==> src/rtl/cpu_defs_pkg.sv <==
// Shared definitions for the program loader: FSM state encodings,
// frame-field sizes and a state-class helper.
package cpu_defs_pkg;

  localparam logic [2:0] S_IDLE   = 3'd0;
  localparam logic [2:0] S_LEN_LO = 3'd1;
  localparam logic [2:0] S_LEN_HI = 3'd2;
  localparam logic [2:0] S_DATA   = 3'd3;
  localparam logic [2:0] S_CSUM   = 3'd4;
  localparam logic [2:0] S_DONE   = 3'd5;
  localparam logic [2:0] S_ERR    = 3'd6;

  localparam int LEN_W          = 16;
  localparam int BYTES_PER_WORD = 4;

  // States in which a frame is being received and the CPU must stay held.
  function automatic logic is_loading(input logic [2:0] s);
    return (s == S_LEN_LO) || (s == S_LEN_HI) || (s == S_DATA) || (s == S_CSUM);
  endfunction

endpackage

==> src/rtl/prog_loader_if.sv <==
// Byte-stream input, instruction-memory write bus and load status of the loader.
interface prog_loader_if #(
  parameter int ADDR_W = 14
);

  // byte_valid is a single-cycle strobe with no ready: the loader consumes
  // every strobe (or discards it when not loading), imem_we is a one-cycle
  // write strobe qualifying imem_addr/imem_wdata, and memory never stalls.
  logic              load_start;
  logic [7:0]        byte_in;
  logic              byte_valid;
  logic              imem_we;
  logic [ADDR_W-1:0] imem_addr;
  logic [31:0]       imem_wdata;
  logic              cpu_hold;
  logic              busy;
  logic              done;
  logic              error;

  modport master (
    output load_start, byte_in, byte_valid,
    input  imem_we, imem_addr, imem_wdata, cpu_hold, busy, done, error
  );

  modport slave (
    input  load_start, byte_in, byte_valid,
    output imem_we, imem_addr, imem_wdata, cpu_hold, busy, done, error
  );

endinterface

==> src/rtl/loader_timer.sv <==
// Inter-byte idle timer: expires after TIMEOUT enabled cycles without a restart.
module loader_timer #(
  parameter int TIMEOUT = 1_000_000
) (
  input  logic clock,
  input  logic reset,
  input  logic restart,
  input  logic enable,
  output logic expired
);

  localparam int CW = $clog2(TIMEOUT + 1);

  logic [CW-1:0] count;

  always_ff @(posedge clock or posedge reset) begin
    if (reset) begin
      count <= '0;
    end else if (restart || !enable) begin
      count <= '0;
    end else if (!expired) begin
      count <= count + CW'(1);
    end
  end

  // Fires on the TIMEOUT-th idle edge after the last restart.
  assign expired = enable && !restart && (count == CW'(TIMEOUT - 1));

endmodule

==> src/rtl/prog_loader.sv <==
// Program loader: receives a length-prefixed, checksummed byte frame and
// writes it word by word into instruction memory while holding the CPU.
module prog_loader
  import cpu_defs_pkg::*;
#(
  parameter int ADDR_W  = 14,
  parameter int TIMEOUT = 1_000_000
) (
  input  logic          clock,
  input  logic          reset,
  prog_loader_if.slave  bus,
  output logic [2:0]    state_dbg
);

  logic [2:0]       state;
  logic [7:0]       len_lo;
  logic [LEN_W-1:0] word_total;
  logic [ADDR_W:0]  word_cnt;
  logic [1:0]       byte_cnt;
  logic [31:0]      shreg;
  logic [7:0]       csum;
  logic             loading;
  logic             byte_take;
  logic             expired;
  logic [LEN_W-1:0] len_n;
  logic [31:0]      shreg_next;

  assign loading    = is_loading(state);
  assign byte_take  = loading && bus.byte_valid;
  assign len_n      = {bus.byte_in, len_lo};
  assign shreg_next = {bus.byte_in, shreg[31:8]};

  loader_timer #(.TIMEOUT(TIMEOUT)) u_timer (
    .clock   (clock),
    .reset   (reset),
    .restart (byte_take),
    .enable  (loading),
    .expired (expired)
  );

  always_ff @(posedge clock or posedge reset) begin
    if (reset) begin
      state         <= S_IDLE;
      len_lo        <= '0;
      word_total    <= '0;
      word_cnt      <= '0;
      byte_cnt      <= '0;
      shreg         <= '0;
      csum          <= '0;
      bus.imem_we   <= 1'b0;
      bus.imem_addr <= '0;
    end else begin
      bus.imem_we <= 1'b0;
      if (expired) begin
        state <= S_ERR;
      end else begin
        case (state)
          S_IDLE, S_DONE, S_ERR: begin
            if (bus.load_start) begin
              state <= S_LEN_LO;
              csum  <= '0;
            end
          end
          S_LEN_LO: begin
            if (bus.byte_valid) begin
              len_lo <= bus.byte_in;
              csum   <= csum ^ bus.byte_in;
              state  <= S_LEN_HI;
            end
          end
          S_LEN_HI: begin
            if (bus.byte_valid) begin
              csum       <= csum ^ bus.byte_in;
              word_total <= len_n;
              word_cnt   <= '0;
              byte_cnt   <= '0;
              // The word count may equal the memory size but never exceed it.
              if ({16'd0, len_n} > (32'd1 << ADDR_W)) begin
                state <= S_ERR;
              end else if (len_n == '0) begin
                state <= S_CSUM;
              end else begin
                state <= S_DATA;
              end
            end
          end
          S_DATA: begin
            if (bus.byte_valid) begin
              csum     <= csum ^ bus.byte_in;
              shreg    <= shreg_next;
              byte_cnt <= byte_cnt + 2'd1;
              if (byte_cnt == 2'(BYTES_PER_WORD - 1)) begin
                bus.imem_we   <= 1'b1;
                bus.imem_addr <= word_cnt[ADDR_W-1:0];
                word_cnt      <= word_cnt + (ADDR_W+1)'(1);
                if ((32'(word_cnt) + 32'd1) == {16'd0, word_total}) begin
                  state <= S_CSUM;
                end
              end
            end
          end
          S_CSUM: begin
            if (bus.byte_valid) begin
              state <= (bus.byte_in == csum) ? S_DONE : S_ERR;
            end
          end
          default: state <= S_IDLE;
        endcase
      end
    end
  end

  // After the fourth byte the shift register holds the finished word.
  assign bus.imem_wdata = shreg;
  assign bus.busy       = loading;
  assign bus.cpu_hold   = loading;
  assign bus.done       = (state == S_DONE);
  assign bus.error      = (state == S_ERR);
  assign state_dbg      = state;

endmodule

==> src/flat_wrapper.sv <==
// flat-port wrapper written by rule: the top's interface ports become plain ports
module prog_loader_flat import cpu_defs_pkg::*;
#(
  parameter int ADDR_W  = 14,
  parameter int TIMEOUT = 1_000_000
)
  (clock, reset, state_dbg, bus_load_start, bus_byte_in, bus_byte_valid, bus_imem_we, bus_imem_addr, bus_imem_wdata, bus_cpu_hold, bus_busy, bus_done, bus_error);
  prog_loader_if #(.ADDR_W(ADDR_W)) bus_i ();
  input  logic clock;
  input  logic reset;
  output logic [2:0] state_dbg;
  input wire logic [$bits(bus_i.load_start)-1:0] bus_load_start;
  input wire logic [$bits(bus_i.byte_in)-1:0] bus_byte_in;
  input wire logic [$bits(bus_i.byte_valid)-1:0] bus_byte_valid;
  output wire logic [$bits(bus_i.imem_we)-1:0] bus_imem_we;
  output wire logic [$bits(bus_i.imem_addr)-1:0] bus_imem_addr;
  output wire logic [$bits(bus_i.imem_wdata)-1:0] bus_imem_wdata;
  output wire logic [$bits(bus_i.cpu_hold)-1:0] bus_cpu_hold;
  output wire logic [$bits(bus_i.busy)-1:0] bus_busy;
  output wire logic [$bits(bus_i.done)-1:0] bus_done;
  output wire logic [$bits(bus_i.error)-1:0] bus_error;
  assign bus_i.load_start = bus_load_start;
  assign bus_i.byte_in = bus_byte_in;
  assign bus_i.byte_valid = bus_byte_valid;
  assign bus_imem_we = bus_i.imem_we;
  assign bus_imem_addr = bus_i.imem_addr;
  assign bus_imem_wdata = bus_i.imem_wdata;
  assign bus_cpu_hold = bus_i.cpu_hold;
  assign bus_busy = bus_i.busy;
  assign bus_done = bus_i.done;
  assign bus_error = bus_i.error;
  prog_loader #(.ADDR_W(ADDR_W), .TIMEOUT(TIMEOUT)) u_core (.clock(clock), .reset(reset), .bus(bus_i), .state_dbg(state_dbg));
endmodule
==> config.mk <==
export PLATFORM = asap7
export DESIGN_NAME = prog_loader_flat
export DESIGN_NICKNAME = d
export VERILOG_FILES = /design/src/rtl/cpu_defs_pkg.sv /design/src/rtl/prog_loader_if.sv /design/src/rtl/loader_timer.sv /design/src/rtl/prog_loader.sv /design/src/flat_wrapper.sv
export SDC_FILE = /design/constraint.sdc
export NUM_CORES = 1
export LEC_CHECK = 0
export BUFFER_PORTS_ARGS = -buffer_cell BUFx4_ASAP7_75t_R
export CAP_MARGIN = 40
export CORE_ASPECT_RATIO = 1.4
export CORE_MARGIN = 1
export CORE_UTILIZATION = 51
export CORNER = TC
export DETAILED_ROUTE_END_ITERATION = 12
export GPL_TIMING_DRIVEN = 1
export PLACE_DENSITY = 0.72
export SLEW_MARGIN = 5
export SYNTH_ARGS = -nofsm -noshare
export SYNTH_HDL_FRONTEND = slang
export SYNTH_SLANG_ARGS = --single-unit
export TNS_END_PERCENT = 1
==> constraint.sdc <==
# times in ps, capacitances in fF
create_clock -name clock -period 935 [get_ports clock]
set_clock_uncertainty 10 [all_clocks]
set_input_delay 187 -clock clock [delete_from_list [all_inputs] [get_ports clock]]
set_output_delay 187 -clock clock [all_outputs]
set_load 5 [all_outputs]
==> insert_results.sql <==
INSERT INTO impl_metrics (metric_group, metric, value, unit) VALUES
('outcome', 'status', 'complete, no violations', ''),
('detailed_routing', 'detailroute.via_count', '6627', ''),
('global_route', 'all_layer_global_routing_usage', '9.29', '%'),
('worst_setup_path', 'worstReg2RegEnd', 'u_core.word_cnt[8]', ''),
('logic_synthesis', 'synth_sequential_area_ratio', '46.7', '%'),
('timing', 'min_cycle_time_layout', '521', 'ps'),
('placed_design', 'place.gp.congestion', '0.603', ''),
('logic_synthesis', 'synth_cell_type_count', '33', ''),
('worst_setup_path', 'ff2ff_path_depth', '7', ''),
('finish', 'flow.area_growth_from_synthesis', '18.6', '%'),
('timing', 'final_max_slew_viol_count', '0', ''),
('worst_setup_path', 'worstReg2RegStart', 'u_core.state_dbg[1]', ''),
('clocking', 'cts_hold_buffers', '0', ''),
('detailed_routing', 'routed_via_density', '6.90', ''),
('clocking', 'tritoncts_num_sinks', '119', ''),
('hold_path', 'min_to', 'u_core.bus.imem_addr[9]', ''),
('power', 'power.static_leakage', '88.3', 'nW'),
('clocking', 'cts_htree_levels', '4', ''),
('hold_path', 'hp-start', 'u_core.bus.imem_addr[9]', ''),
('clocking', 'cts_root_buffer', 'BUFx4_ASAP7_75t_R', ''),
('logic_synthesis', 'synth_area_per_cell', '0.145', 'um2'),
('finish', 'nets', '840', ''),
('global_route', 'global_route.overflow_total', '0', ''),
('detailed_routing', 'drt_wl_total', '1830', 'um'),
('power', 'p_per_area', '4310', 'mW/mm2'),
('die', 'initial_utilization', '51.6', '%'),
('logic_synthesis', 'postSynthRegisterBits', '119', ''),
('die', 'fp.dieW', '13.6', 'um'),
('clocking', 'cts_setup_buffers', '0', ''),
('logic_synthesis', 'combined_area_of_all_synthesized_cells', '96.6', 'um2'),
('worst_setup_path', 'crit_type', 'primary input to flip-flop', ''),
('die', 'die_h', '18.3', 'um'),
('timing', 'grt_setup_unrepaired', 'no', ''),
('worst_setup_path', 'cp.arrival', '568', 'ps'),
('timing', 'finalSetupViolations', '0', ''),
('worst_setup_path', 'startpoint', 'bus_byte_valid', ''),
('logic_synthesis', 'postSynth.asyncResetShare', '100', '%'),
('timing', 'timing.final.crit_share', '55.8', '%'),
('detailed_routing', 'dr_iter_0_viols', '216', ''),
('detailed_routing', 'detailedRoute.firstPassIterationCount', '4', ''),
('die', 'rows', '60', ''),
('global_route', 'grt_max_degree', '59', ''),
('logic_synthesis', 'post-synth-top-area-fraction', '46.7', '%'),
('clocking', 'cts_repair_resize_count', '0', ''),
('logic_synthesis', 'synth.yosys.warnings', '1', ''),
('worst_setup_path', 'reg2reg_setup_slack', '430', 'ps'),
('logic_synthesis', 'netlist.top_cell.by_area', 'DFFASRHQNx1_ASAP7_75t_R', ''),
('timing', 'final-hold-violation-count', '0', ''),
('power', 'ir_drop', '1.49', 'mV'),
('placed_design', 'io_buffers', '65', ''),
('timing', 'slew_at_the_pin_closest_to_its_max_slew_limit', '244', 'ps'),
('worst_setup_path', 'timing.critical_path.fanout_max', '39', ''),
('power', 'p_total', '0.495', 'mW'),
('clocking', 'tritoncts', 'built', ''),
('worst_setup_path', 'timing.critical_path.from_type', 'primary input', ''),
('detailed_routing', 'route.detailed.drc', '0', ''),
('clocking', 'cts_max_path_buffers', '2', ''),
('timing', 'tns', '0', 'ps'),
('worst_setup_path', 'timing.critical_path.to_type', 'flip-flop', ''),
('logic_synthesis', 'synth.area.top_cells', 'DFFASRHQNx1_ASAP7_75t_R, OA21x2_ASAP7_75t_R, AO21x1_ASAP7_75t_R, XNOR2x2_ASAP7_75t_R, OAI21x1_ASAP7_75t_R', ''),
('finish', 'n_fill_cell', '969', ''),
('die', 'design.portCount', '66', ''),
('clocking', 'clk_transition_reported_paths', '13', 'ps'),
('logic_synthesis', 'yosys_most_used_dff', 'DFFASRHQNx1_ASAP7_75t_R', ''),
('finish', 'post_route_cells_drive_above_1_share', '30.7', '%'),
('timing', 'hold-worst-slack', '48.3', 'ps'),
('clocking', 'worst_skew_late_latency', '84', 'ps'),
('detailed_routing', 'route.antenna.remaining_nets', '0', ''),
('die', 'area_of_the_core_region', '187', 'um2'),
('hold_path', 'timing.hold.worst.class', 'flip-flop to flip-flop', ''),
('finish', 'final_cell_mix', 'DFFASRHQNx1_ASAP7_75t_R, TIEHIx1_ASAP7_75t_R, OA21x2_ASAP7_75t_R', '');
-- per-layer routing --
layer / track usage, % / vias up / routed length [um]
M7: 0 / - / 0
M5: 2.45 / 0 / 41
M3: 20.0 / 338 / 1010
M4: 2.50 / 59 / 128
M2: 20.4 / 3776 / 646
M1: - / 2454 / -
M6: 0 / 0 / 0
-- how the worst max path moves through the flow --
stage               slack (ps)                       end  cells past startpoint
floorplan                  419   u_core.bus.imem_addr[0]                      1
global placement           352  u_core.bus.imem_addr[13]                      7
detailed placement         345   u_core.bus.imem_addr[3]                      7
CTS                        422                  bus_busy                      3
global route               406   u_core.bus.imem_addr[3]                      7
finish                     414   u_core.bus.imem_addr[5]                      7
-- layout make-up --
cell class | count | area [um2] | area share (%)
inverters | 80 | 3.53 | 3.08
flip-flops and latches | 119 | 45.1 | 39.4
multi-input cells | 422 | 44.4 | 38.8
clock inverters | 4 | 0.321 | 0.280
repair buffers | 69 | 7.45 | 6.50
tie cells | 119 | 5.21 | 4.54
clock buffers | 27 | 5.06 | 4.41
well taps | 120 | 3.50 | 3.05
-- registers in the layout, summed over array words and instances, names as in the netlist --
signal	cells
u_core.bus.imem_addr	14
u_core.bus.imem_wdata	32
u_core.bus.imem_we	1
u_core.byte_cnt	2
u_core.csum	8
u_core.len_lo	8
u_core.state_dbg	3
u_core.u_timer.count	20
u_core.word_cnt	15
u_core.word_total	16
-- per-stage QoR --
| step | instances | util [%] | setup slack (ps) | cell area, um2 |
|---|---|---|---|---|
| 4_1_cts | 959 | 61.1 | 422 | 114 |
| 5_1_grt | 960 | 61.2 | 406 | 115 |
| 3_3_place_gp | 927 | 58.0 | 352 | 109 |
| 2_1_floorplan | 785 | - | 419 | 102 |
| 6_report | 960 | 61.2 | 414 | 115 |
| 3_5_place_dp | 928 | 58.2 | 345 | 109 |
-- cell families (layout without fill, tap and decap cells) --
logic type / after synthesis / in the layout / synth area share (%)
DFF: 119 / 119 / 46.7
AOI/OAI and AO/OA: 211 / 211 / 22.9
xor gates and xnor gates: 39 / 39 / 6.47
and+or+nand+nor: 172 / 172 / 16.6
buffers and inverters: 125 / 180 / 7.26
other: 1 / 119 / 0.0453
-- critical path, stage by stage --
cell,delay [ps]
BUFx4_ASAP7_75t_R,42
AND3x1_ASAP7_75t_R,42
OA21x2_ASAP7_75t_R,38
NAND2x1_ASAP7_75t_R,85
INVx1_ASAP7_75t_R,99
NAND2x1_ASAP7_75t_R,31
OA21x2_ASAP7_75t_R,26
-- cells in the mapped netlist, types with 9 or more instances --
cell type	instances
XNOR2x2_ASAP7_75t_R	29
OA21x2_ASAP7_75t_R	84
OR4x1_ASAP7_75t_R	10
NAND2x1_ASAP7_75t_R	41
OR2x2_ASAP7_75t_R	9
OR3x1_ASAP7_75t_R	24
DFFASRHQNx1_ASAP7_75t_R	119
BUFx2_ASAP7_75t_R	41
NOR2x1_ASAP7_75t_R	16
AND2x2_ASAP7_75t_R	20
AND4x1_ASAP7_75t_R	11
AND3x1_ASAP7_75t_R	25
AOI21x1_ASAP7_75t_R	14
OAI21x1_ASAP7_75t_R	33
INVx1_ASAP7_75t_R	80
AO21x1_ASAP7_75t_R	61
XOR2x2_ASAP7_75t_R	10
-- power by group --
group | total [mW] | switching (mW) | leakage [nW] | internal [mW]
Combinational | 0.147 | 0.0759 | 59.1 | 0.0711
Sequential | 0.176 | 0.0234 | 21.4 | 0.152
Clock | 0.172 | 0.0605 | 7.78 | 0.111
Power figures use the tool's default switching activity.
